### config.mk
export PLATFORM = ihp-sg13g2
export DESIGN_NAME = stg_wb
export DESIGN_NICKNAME = d
export VERILOG_FILES = /design/src/rtl/stg_wb.sv
export SDC_FILE = /design/constraint.sdc
export NUM_CORES = 1
export LEC_CHECK = 0
export ABC_AREA = 1
export BUFFER_PORTS_ARGS = -buffer_cell sg13g2_buf_4
export CELL_PAD_IN_SITES_DETAIL_PLACEMENT = 1
export CELL_PAD_IN_SITES_GLOBAL_PLACEMENT = 1
export CORE_UTILIZATION = 50
export CTS_CLUSTER_DIAMETER = 30
export DETAILED_ROUTE_END_ITERATION = 10
export PLACE_DENSITY = 0.91
export SYNTH_ARGS = -nofsm -noshare
export SYNTH_HDL_FRONTEND = slang
export SYNTH_SLANG_ARGS = --single-unit
### constraint.sdc
create_clock -name iw_clk -period 3.6 [get_ports iw_clk]
set_input_delay 0.72 -clock iw_clk [delete_from_list [all_inputs] [get_ports iw_clk]]
set_output_delay 0.72 -clock iw_clk [all_outputs]
set_load 0.005 [all_outputs]
### src/rtl/stg_wb.sv
// Writeback stage: registers the EX results for one cycle, commits them to the GP/AR/SR
// files on the following edge, and serves operand reads to EX with the pending commit bypassed.
module stg_wb #(
  parameter int GP_COUNT = 16,
  parameter int AR_COUNT = 4,
  parameter int SR_COUNT = 4,
  parameter int FL_IDX   = 2,
  localparam int GP_IW = (GP_COUNT > 1) ? $clog2(GP_COUNT) : 1,
  localparam int AR_IW = (AR_COUNT > 1) ? $clog2(AR_COUNT) : 1,
  localparam int SR_IW = (SR_COUNT > 1) ? $clog2(SR_COUNT) : 1
) (
  input  logic             iw_clk,
  input  logic             iw_rst,
  input  logic             iw_stall,
  input  logic             iw_flush,
  input  logic [23:0]      iw_result,
  input  logic [GP_IW-1:0] iw_tgt_gp,
  input  logic             iw_tgt_gp_we,
  input  logic [47:0]      iw_ar_result,
  input  logic [AR_IW-1:0] iw_tgt_ar,
  input  logic             iw_tgt_ar_we,
  input  logic [47:0]      iw_sr_result,
  input  logic [SR_IW-1:0] iw_tgt_sr,
  input  logic             iw_tgt_sr_we,
  input  logic [GP_IW-1:0] iw_rd_gp_a,
  input  logic [GP_IW-1:0] iw_rd_gp_b,
  input  logic [AR_IW-1:0] iw_rd_ar_a,
  input  logic [AR_IW-1:0] iw_rd_ar_b,
  input  logic [SR_IW-1:0] iw_rd_sr_a,
  input  logic [SR_IW-1:0] iw_rd_sr_b,
  output logic [23:0]      ow_gp_a,
  output logic [23:0]      ow_gp_b,
  output logic [47:0]      ow_ar_a,
  output logic [47:0]      ow_ar_b,
  output logic [47:0]      ow_sr_a,
  output logic [47:0]      ow_sr_b,
  output logic [3:0]       ow_flags,
  output logic [31:0]      ow_retired
);

  localparam logic [SR_IW-1:0] FL_SEL = SR_IW'(FL_IDX);
  localparam bit FL_OK = (FL_IDX >= 0) && (FL_IDX < SR_COUNT);

  logic [23:0] gp_file [GP_COUNT];
  logic [47:0] ar_file [AR_COUNT];
  logic [47:0] sr_file [SR_COUNT];

  logic [23:0]      stg_result;
  logic [GP_IW-1:0] stg_tgt_gp;
  logic             stg_gp_we;
  logic [47:0]      stg_ar_result;
  logic [AR_IW-1:0] stg_tgt_ar;
  logic             stg_ar_we;
  logic [47:0]      stg_sr_result;
  logic [SR_IW-1:0] stg_tgt_sr;
  logic             stg_sr_we;
  logic [31:0]      retired;

  // Out-of-range targets (only possible with non-power-of-two counts) neither write nor bypass.
  logic gp_pend, ar_pend, sr_pend;
  assign gp_pend = stg_gp_we && (int'(stg_tgt_gp) < GP_COUNT);
  assign ar_pend = stg_ar_we && (int'(stg_tgt_ar) < AR_COUNT);
  assign sr_pend = stg_sr_we && (int'(stg_tgt_sr) < SR_COUNT);

  always_ff @(posedge iw_clk) begin
    if (iw_rst) begin
      for (int i = 0; i < GP_COUNT; i++) gp_file[i] <= '0;
      for (int i = 0; i < AR_COUNT; i++) ar_file[i] <= '0;
      for (int i = 0; i < SR_COUNT; i++) sr_file[i] <= '0;
      stg_result    <= '0;
      stg_tgt_gp    <= '0;
      stg_gp_we     <= 1'b0;
      stg_ar_result <= '0;
      stg_tgt_ar    <= '0;
      stg_ar_we     <= 1'b0;
      stg_sr_result <= '0;
      stg_tgt_sr    <= '0;
      stg_sr_we     <= 1'b0;
      retired       <= '0;
    end else begin
      if (gp_pend) gp_file[stg_tgt_gp] <= stg_result;
      if (ar_pend) ar_file[stg_tgt_ar] <= stg_ar_result;
      if (sr_pend) sr_file[stg_tgt_sr] <= stg_sr_result;
      if (stg_gp_we || stg_ar_we || stg_sr_we) retired <= retired + 32'd1;
      // A stall turns the stage into a bubble so the held entry commits only once.
      if (iw_stall) begin
        stg_gp_we <= 1'b0;
        stg_ar_we <= 1'b0;
        stg_sr_we <= 1'b0;
      end else begin
        stg_result    <= iw_result;
        stg_tgt_gp    <= iw_tgt_gp;
        stg_gp_we     <= iw_tgt_gp_we && !iw_flush;
        stg_ar_result <= iw_ar_result;
        stg_tgt_ar    <= iw_tgt_ar;
        stg_ar_we     <= iw_tgt_ar_we && !iw_flush;
        stg_sr_result <= iw_sr_result;
        stg_tgt_sr    <= iw_tgt_sr;
        stg_sr_we     <= iw_tgt_sr_we && !iw_flush;
      end
    end
  end

  function automatic logic [23:0] rd_gp(input logic [GP_IW-1:0] idx);
    if (gp_pend && stg_tgt_gp == idx) return stg_result;
    if (int'(idx) < GP_COUNT) return gp_file[idx];
    return '0;
  endfunction

  function automatic logic [47:0] rd_ar(input logic [AR_IW-1:0] idx);
    if (ar_pend && stg_tgt_ar == idx) return stg_ar_result;
    if (int'(idx) < AR_COUNT) return ar_file[idx];
    return '0;
  endfunction

  function automatic logic [47:0] rd_sr(input logic [SR_IW-1:0] idx);
    if (sr_pend && stg_tgt_sr == idx) return stg_sr_result;
    if (int'(idx) < SR_COUNT) return sr_file[idx];
    return '0;
  endfunction

  assign ow_gp_a = rd_gp(iw_rd_gp_a);
  assign ow_gp_b = rd_gp(iw_rd_gp_b);
  assign ow_ar_a = rd_ar(iw_rd_ar_a);
  assign ow_ar_b = rd_ar(iw_rd_ar_b);
  assign ow_sr_a = rd_sr(iw_rd_sr_a);
  assign ow_sr_b = rd_sr(iw_rd_sr_b);

  assign ow_flags = !FL_OK ? 4'h0 :
                    (sr_pend && stg_tgt_sr == FL_SEL) ? stg_sr_result[3:0] :
                    sr_file[FL_SEL][3:0];

  assign ow_retired = retired;

endmodule

==> results of run 1 <==
cell families (layout without fill, tap and decap cells):
family / after synthesis / in the layout / share of synthesized area, %
compound gates: 2757 / 2757 / 27.02
simple gates: 1685 / 1685 / 14.15
buf+inv: 1191 / 2388 / 8.353
flops: 931 / 931 / 49.08
mux: 65 / 65 / 1.269
xor+xnor: 8 / 8 / 0.1250
other cells: 1 / 931 / 0.007810
power by group:
part	internal, W	switching, W
clock	0.0172	0.00618
sequential	0.0142	0.0000496
combinational	0.000660	0.00157
total	0.0320	0.00780
synth_stat cells:
cell / count / area [µm²]
nand2b_2: 1 / 14.52
nand2_2: 1 / 10.89
nand4_1: 6 / 65.32
buf_4: 2 / 29.03
dfrbpq_1: 931 / 45610
nand2b_1: 10 / 90.72
inv_1: 522 / 2841
a221oi_1: 4 / 58.06
o21ai_1: 1991 / 18060
a21oi_1: 721 / 6541
mux2_1: 65 / 1179
buf_8: 1 / 23.59
nor2b_1: 3 / 27.22
nor4_2: 1 / 21.77
nor3_1: 31 / 281.2
nand2_1: 925 / 6713
and3_1: 1 / 12.70
nor4_1: 5 / 54.43
buf_1: 647 / 4696
nor3_2: 4 / 65.32
and2_1: 42 / 381.0
nand3_1: 349 / 3166
nor2b_2: 2 / 25.40
nand3b_1: 1 / 12.70
buf_2: 19 / 172.4
nor2_2: 1 / 10.89
nor2_1: 302 / 2192
tiehi: 1 / 7.258
a22oi_1: 41 / 444.8
xnor2_1: 8 / 116.1
worst paths after layout:
check                                 end                        start  slack, ns
max                           ow_gp_a[20]                iw_rd_gp_a[2]       0.20
min           gp_file[1][8]$_SDFFCE_PN0P_  gp_file[1][8]$_SDFFCE_PN0P_       0.29
min reg2reg   gp_file[1][8]$_SDFFCE_PN0P_  gp_file[1][8]$_SDFFCE_PN0P_       0.29
max reg2reg  gp_file[6][18]$_SDFFCE_PN0P_   stg_tgt_gp[1]$_SDFFE_PP0N_       0.99
flip-flops by register name, summed over array words and instances, names as in the netlist:
name and cells:
gp_file 384, ar_file 192, sr_file 192, stg_ar_result 48, stg_sr_result 48, ow_retired 32, stg_result 24, stg_tgt_gp 4
stg_tgt_ar 2, stg_tgt_sr 2, ar_pend 1, gp_pend 1, sr_pend 1
per-stage QoR:
stage / instance area, µm² / total power, W / hold slack, ns
after floorplan: 99680 / 0.01535 / 0.2679
after CTS: 127400 / 0.03953 / 0.2589
final: 127400 / 0.03984 / 0.2908
after detailed placement: 107200 / 0.01628 / 0.2816
after global routing: 127400 / 0.04041 / 0.2782
after global placement: 107200 / 0.01622 / 0.2770
final cells by class:
cell class / count / area [µm²] / area share [%]
Inverter: 522 / 2841 / 2.230
Sequential cell: 931 / 45610 / 35.80
Clock inverter: 145 / 961.6 / 0.7548
Multi-Input combinational cell: 4515 / 39550 / 31.04
Timing Repair Buffer: 1276 / 12460 / 9.778
Clock buffer: 445 / 19230 / 15.09
Tie cell: 931 / 6757 / 5.304
metal layers:
layer   routed length [µm]  part of all wire, %
Metal5                1059                 0.30
Metal4               49550                   14
Metal3              135600                   38
Metal2              172200                   48
critical path, cell delays in order:
cell     delay, ns
buf_4         0.08
inv_1         0.20
buf_1         0.23
buf_2         0.17
buf_1         0.21
buf_1         0.19
buf_1         0.19
o21ai_1       0.12
nand3_1       0.08
nand3_1       0.13
a22oi_1       0.19
buf_4         0.15
==> results_dict.tcl, run 1 <==
set metrics [dict create \
    wirelength_mm 358.4 \
    crit_type "in -> out" \
    start_kind "primary input" \
    grtUsagemetal2_pct 53.15 \
    clk_pin_slew_ns 0.02 \
    wl_per_cell_um 40.89 \
    num_io_pins 427 \
    yosysWarnings 1 \
    syn_area_um2 92930 \
    p_leak_nw 3428 \
    worstHoldPathType "reg -> reg" \
    grt_first_pass_wirelength_mm 519.7 \
    grtUsagemetal4_pct 4.788 \
    synth_area_per_cell_um2 14.00 \
    drc 0 \
    port_buffers 426 \
    die_h_um 466.1 \
    power_density_nw_per_um2 312.7 \
    cts_tree "done" \
    layout.cells.non_filler 8765 \
    grtUsageTotal_pct 20.73 \
    drv_fanout 1 \
    cts_setup_buffers 0 \
    dieArea_um2 217300 \
    fin_setup_tns_ns 0 \
    taps 0 \
    clock_sinks 931 \
    drive_above_1_share_pct 11.37 \
    clock_latency_ns 0.44 \
    hold_viol_final 0 \
    rsz0062_at_grt "false" \
    max_cap_viol_count 0 \
    grt-busiest-layer "Metal2" \
    core_area_um2 183900 \
    drtIter0Drc 7040 \
    cts_buffers 358 \
    crit_fanout 8 \
    grt_pass1_vias 60630 \
    root_buffer "buf_16" \
    cp-end-kind "output port" \
    dp_cells 8175 \
    fin_crit_ns 3.399 \
    crit_arrival_ns 2.68 \
    core.rowCount 113 \
    hold_depth 2 \
    required_ns 2.88 \
    antenna_found_initial 0 \
    nets 8686 \
    status "complete, but fails checks" \
    cts_buffer_depth 4 \
    die_w_um 466.1 \
    dp_worst_setup_slack_ns 0.4113 \
    yosysUniqueCellTypes 30 \
    gp_congestion 0.5446 \
    synth-seq-area-share_pct 49.08 \
    cts_htree_levels 6 \
    setup_viol 0 \
    final_common_cell "o21ai_1" \
    final.setup.worst_slack_ns 0.2009 \
    grt.metal3_usage_pct 27.74 \
    ir_drop_mv 9.354 \
    relSlewSlack_pct 57.63 \
    antennaDiodeCount 0 \
    grt_max_degree 17 \
    overflow 0 \
    first_pass_iters 5 \
    via_per_inst 7.181 \
    vias 62940 \
    utilization_pct 69.27 \
    synthCells 6638 \
    area_delta_synth_final_pct 37.10 \
    final_cell_mix "1991 x o21ai_1, 931 x dfrbpq_1, 931 x tiehi" \
    finalCritPeriodShare_pct 94.42 \
    fillers 11980 \
    fmax_ghz 0.2942 \
    failed_checks "max-fanout violations" \
    place_hpwl_mm 215.0 \
    fin_skew_ns 0.02251 \
    cts_hold_buf 0 \
    ctsResizeCount 0 \
    start_util_pct 50.53 \
    ys_ff_latch 931 \
    tightest_slew_ns 1.062 \
    rr_worst_depth 6 \
    ant_nets 0 \
    drv_slew 0 \
]
Power figures use the tool's default switching activity.
==> inputs of run 2 (changes only) <==
==> constraint.sdc (replaced) <==
create_clock -name iw_clk -period 3.6 [get_ports iw_clk]
set_input_delay 0.18 -clock iw_clk [delete_from_list [all_inputs] [get_ports iw_clk]]
set_output_delay 0.18 -clock iw_clk [all_outputs]
set_load 0.005 [all_outputs]
==> run 2 against run 1 <==
Effect of this change: the flow still finishes with violations (max-fanout violations); register-to-register slack worse by 0.05 ns; die area stayed put; power up 1.2%; critical endpoint is now ow_gp_b[21]; largest cell class unchanged; highest routed layer unchanged.
==> results_dict.tcl, run 2 (synthesis gave the netlist of run 1 again) <==
set metrics [dict create \
    status "complete, but fails checks" \
    failed_checks "max-fanout violations" \
    fin_crit_ns 2.865 \
    max_cap_viol_count 0 \
    critPathTopFamily "buffers and inverters" \
    hold_depth 3 \
    core.rowCount 113 \
    largest-register "gp_file" \
    largest_reg_flops 384 \
    ant_nets 0 \
    drc 0 \
    reg2reg_from "stg_tgt_gp[0]$_SDFFE_PP0N_" \
    grt_pass1_vias 63820 \
    clock_sinks 931 \
    rr_worst_depth 7 \
    hp-start "iw_tgt_gp[2]" \
    num_io_pins 427 \
    start_util_pct 50.53 \
    via_per_inst 7.639 \
    overflow 0 \
    critPathMaxStageDelay_ns 0.32 \
    vias 67500 \
    first_pass_iters 5 \
    power_density_nw_per_um2 313.0 \
    drive_above_1_share_pct 10.62 \
    crit_slowest_cell "inv_1" \
    dieArea_um2 217300 \
    antennaDiodeCount 0 \
    fillers 11820 \
    nets 8768 \
    p_leak_nw 3383 \
    drtIter0Drc 8678 \
    grtUsageTotal_pct 23.52 \
    crit_type "reg -> out" \
    cp-end-kind "output port" \
    gp_congestion 0.5334 \
    finalCritPeriodShare_pct 79.58 \
    utilization_pct 70.07 \
    hold_viol_final 0 \
    layout.cells.non_filler 8836 \
    worstHoldPathType "in -> reg" \
    drv_fanout 1 \
    cp_num_buf_inv 5 \
    drv_slew 0 \
    wl_metal2_mm 188.3 \
    taps 0 \
    port_buffers 426 \
    final_cell_mix "1991 x o21ai_1, 931 x dfrbpq_1, 931 x tiehi" \
    crit_arrival_ns 2.68 \
    place_hpwl_mm 211.7 \
    required_ns 3.42 \
    r2r_end "gp_file[9][18]$_SDFFCE_PN0P_" \
    dp_cells 8130 \
    clk_pin_slew_ns 0.02 \
    fin_skew_ns 0.02937 \
    area_delta_synth_final_pct 38.67 \
    setup_viol 0 \
    cts_tree "done" \
    min_to "stg_tgt_gp[2]$_SDFFE_PP0N_" \
    fin_setup_tns_ns 0 \
    top_regs "gp_file x384, ar_file x192, sr_file x192" \
    cts_htree_levels 6 \
    wl_per_cell_um 46.06 \
    r2r_slack_ns 0.94 \
    crit_chain "inv_1, nand2_1, nand3_1, a221oi_1, nand2_1, inv_1, buf_1, buf_1, a22oi_1, buf_4" \
    grt_first_pass_wirelength_mm 578.2 \
    root_buffer "buf_16" \
    cts_buffers 358 \
    wirelength_mm 407.0 \
    ir_drop_mv 10.51 \
    tightest_slew_ns 0.8609 \
    wl_metal4_mm 74.55 \
    fmax_ghz 0.3491 \
    cts_buffer_depth 4 \
    start_kind "register" \
    relSlewSlack_pct 65.67 \
    final_common_cell "o21ai_1" \
    die_w_um 466.1 \
    antenna_found_initial 0 \
    rsz0062_at_grt "false" \
    cts_setup_buffers 0 \
    metal3_length_mm 141.5 \
    die_h_um 466.1 \
    crit_fanout 7 \
    core_area_um2 183900 \
    grt_max_degree 17 \
    clock_latency_ns 0.45 \
]
run 2: changes by cell type in the layout (fill, tap and decap cells not counted), sizes merged:
cell         delta
buf            -53
dlygate4sd3   +127
inv             -3
run 2: area by class of cell:
| class | count | area [µm²] | share of cell area (%) |
|---|---|---|---|
| Sequential cell | 931 | 45610 | 35.39 |
| Multi-Input combinational cell | 4515 | 39550 | 30.69 |
| Clock buffer | 437 | 19080 | 14.81 |
| Timing Repair Buffer | 1358 | 14110 | 10.95 |
| Tie cell | 931 | 6757 | 5.243 |
| Inverter | 522 | 2841 | 2.205 |
| Clock inverter | 142 | 918.1 | 0.7125 |
run 2: worst min-delay path: cells and delay by family:
family          cells  cell delay, ns
compound gates      2            0.19
buf+inv             1            0.07
run 2: through the flow:
| step | hold WS, ns | total power (W) | cell area (µm²) | setup slack [ns] |
|---|---|---|---|---|
| floorplan | 0.2381 | 0.01535 | 99680 | 2.128 |
| global placement | 0.2747 | 0.01620 | 106800 | 1.261 |
| detailed placement | 0.2814 | 0.01627 | 106800 | 1.233 |
| CTS | 0.0006754 | 0.03943 | 128900 | 0.8793 |
| global route | 0.01260 | 0.04079 | 128900 | 0.5798 |
| finish | 0.08199 | 0.04033 | 128900 | 0.7353 |
run 2: worst max-delay path by stage:
| stage | from | endpoint | depth (start not counted) |
|---|---|---|---|
| 2_1_floorplan | ow_retired[1]$_SDFFE_PP0P_ | ow_retired[28]$_SDFFE_PP0P_ | 11 |
| 5_1_grt | stg_tgt_gp[1]$_SDFFE_PP0N_ | ow_gp_b[21] | 10 |
| 6_report | stg_tgt_gp[1]$_SDFFE_PP0N_ | ow_gp_b[21] | 10 |
| 3_3_place_gp | iw_rd_gp_b[2] | ow_gp_b[20] | 14 |
| 3_5_place_dp | iw_rd_gp_b[2] | ow_gp_b[20] | 14 |
| 4_1_cts | stg_tgt_gp[0]$_SDFFE_PP0N_ | ow_gp_b[21] | 9 |
run 2: report_power, final:
part | switching (W) | internal (W)
logic | 0.00171 | 0.000726
registers | 0.0000553 | 0.0142
clock network | 0.00659 | 0.0171
total | 0.00835 | 0.0320
run 2: timing repair:
action / CTS / global route
endpoints found under the hold margin: 123 / 0
gates resized for setup: 0 / 0
hold buffers: 127 / 0
run 2: metal layers:
layer   share of wire (%)  global-route usage [%]
Metal3                 35                   28.71
Metal4                 18                   8.627
Metal5               0.64                  0.1741
Metal2                 46                   60.41
==> inputs of run 3 (changes only) <==
- CORE_UTILIZATION: 50 -> 47
- PLACE_DENSITY: 0.91 -> 0.86
- clock period: 3.6 -> 2.8 ns (I/O delays scaled with it)
==> run 3 against run 2 <==
Effect of this change: the flow still finishes with violations (max-fanout violations); non-clock buffer count is 41 higher; critical path depth down 1; sequential power up 29%; global-route usage is 3.4 points lower; register-to-register slack got worse by 0.58 ns; cell area increased by 0.18%; largest power group unchanged; utilization fell by 4.3 points; power grew 27%.
==> results_dict.tcl, run 3 (synthesis gave the netlist of run 1 again) <==
set metrics [dict create \
    status "complete, but fails checks" \
    failed_checks "max-fanout violations" \
    crit_arrival_ns 2.55 \
    via_per_inst 7.163 \
    required_ns 2.66 \
    num_io_pins 427 \
    crit_slowest_cell "inv_1" \
    grt_max_degree 17 \
    wirelength_mm 370.1 \
    final_common_cell "o21ai_1" \
    r2r_slack_ns 0.36 \
    setup_viol 0 \
    start_kind "register" \
    ant_nets 0 \
    cp_num_buf_inv 4 \
    antennaDiodeCount 0 \
    cts_buffers 368 \
    crit_fanout 8 \
    fillers 12810 \
    fin_setup_tns_ns 0 \
    netSwitchingFraction_pct 20.15 \
    critPathMaxStageDelay_ns 0.38 \
    grtUsageTotal_pct 20.11 \
    wl_metal4_mm 52.87 \
    finalCritPeriodShare_pct 96.07 \
    drv_slew 0 \
    hp-start "iw_tgt_gp[0]" \
    nets 8819 \
    cts_buffer_depth 4 \
    critPathTopFamily "buffers and inverters" \
    dp_worst_setup_slack_ns 0.4821 \
    clock_sinks 931 \
    largest-register "gp_file" \
    wl_metal2_mm 177.0 \
    start_util_pct 47.32 \
    grt_pass1_vias 61090 \
    drive_above_1_share_pct 10.98 \
    clk_pin_slew_ns 0.02 \
    first_pass_iters 5 \
    ir_drop_mv 12.37 \
    antenna_found_initial 0 \
    crit_chain "inv_1, nand2_1, nand3_1, a221oi_1, nand2_1, inv_1, buf_1, a22oi_1, buf_4" \
    gp_congestion 0.5301 \
    cts_setup_buffers 0 \
    core.rowCount 117 \
    r2r_end "ar_file[0][25]$_SDFFCE_PN0P_" \
    vias 63580 \
    hold_depth 3 \
    worstHoldPathType "in -> reg" \
    clock_latency_ns 0.44 \
    utilization_pct 65.74 \
    die_h_um 479.7 \
    overflow 0 \
    hold_viol_final 0 \
    cts_htree_levels 6 \
    dieArea_um2 230100 \
    p_int_w 0.04086 \
    taps 0 \
    cp-end-kind "output port" \
    port_buffers 426 \
    crit_cells 9 \
    final.setup.worst_slack_ns 0.1101 \
    tightest_slew_ns 0.7360 \
    largest_reg_flops 384 \
    area_delta_synth_final_pct 38.92 \
    min_to "stg_tgt_gp[0]$_SDFFE_PP0N_" \
    seqPwrFrac_pct 35.7 \
    rr_worst_depth 8 \
    grt_first_pass_wirelength_mm 531.1 \
    place_hpwl_mm 213.3 \
    fin_crit_ns 2.690 \
    core_area_um2 196400 \
    metal3_length_mm 139.1 \
    drtIter0Drc 7438 \
    rsz0062_at_grt "false" \
    reg2reg_from "ar_pend$_SDFF_PP0_" \
    drc 0 \
    die_w_um 479.7 \
    whs_ns 0.05483 \
    power_density_nw_per_um2 396.4 \
    wl_per_cell_um 41.69 \
    clockPowerShare_pct 58.3 \
    top_regs "gp_file x384, ar_file x192, sr_file x192" \
    max_cap_viol_count 0 \
    fmax_ghz 0.3718 \
    root_buffer "buf_16" \
    final_cell_mix "1991 x o21ai_1, 931 x dfrbpq_1, 931 x tiehi" \
    fin_skew_ns 0.01927 \
    relSlewSlack_pct 70.65 \
    crit_type "reg -> out" \
    p_leak_nw 4197 \
    p_sw_w 0.01031 \
    drv_fanout 1 \
    cts_tree "done" \
    cp-startpoint "stg_tgt_gp[1]$_SDFFE_PP0N_" \
    top_layer "Metal5" \
    combPwrFrac_pct 5.9 \
]
[run 3: final cells by class]
type / instances / area [µm²] / area share, %
Clock buffer: 427 / 18820 / 14.58
Clock inverter: 151 / 1005 / 0.7786
Inverter: 522 / 2843 / 2.202
Multi-Input combinational cell: 4515 / 39550 / 30.64
Sequential cell: 931 / 45610 / 35.33
Tie cell: 931 / 6757 / 5.234
Timing Repair Buffer: 1399 / 14510 / 11.24
[run 3: worst max path at each step]
stage                             endpoint  slack (ns)
6_report                       ow_gp_b[12]        0.11
4_1_cts                        ow_sr_a[18]        0.20
2_1_floorplan  ow_retired[28]$_SDFFE_PP0P_        1.33
5_1_grt                        ow_sr_a[18]        0.01
3_3_place_gp   gp_file[2][6]$_SDFFCE_PN0P_        0.56
3_5_place_dp   gp_file[2][6]$_SDFFCE_PN0P_        0.48
[run 3: repair_timing]
item	CTS	global route
endpoints found under the setup margin	0	1
resized for setup	0	1
hold buffers	129	1
hold endpoints to repair	127	1
[run 3: power groups by stage]
stage	Sequential (W)	Combinational [W]	Clock, W
2_1_floorplan	0.0184	0.00137	0
5_1_grt	0.0183	0.00324	0.0304
4_1_cts	0.0183	0.00282	0.0292
6_report	0.0183	0.00304	0.0299
3_3_place_gp	0.0184	0.00250	0
3_5_place_dp	0.0184	0.00257	0
[run 3: through the flow]
| stage | instances | total power, W | cell area (µm²) |
|---|---|---|---|
| after floorplan | 7568 | 0.01974 | 99680 |
| final | 8876 | 0.05117 | 129100 |
| after global placement | 8168 | 0.02088 | 107100 |
| after detailed placement | 8168 | 0.02097 | 107100 |
| after global routing | 8876 | 0.05190 | 129100 |
| after CTS | 8875 | 0.05026 | 129100 |
[run 3: layer usage]
metal	GRT usage, %	vias to the layer above
Metal1	-	26560
Metal2	51.34	31290
Metal3	26.65	5586
Metal4	5.246	150
Metal5	0.007390	-
[run 3: worst register-to-register path, stage delays in order (launching register included)]
cell and delay (ns):
dfrbpq_1 0.27, inv_1 0.08, nor2_1 0.39, inv_1 0.35
nor2_1 0.24, nand2_1 0.32, buf_1 0.26, buf_1 0.20
o21ai_1 0.17
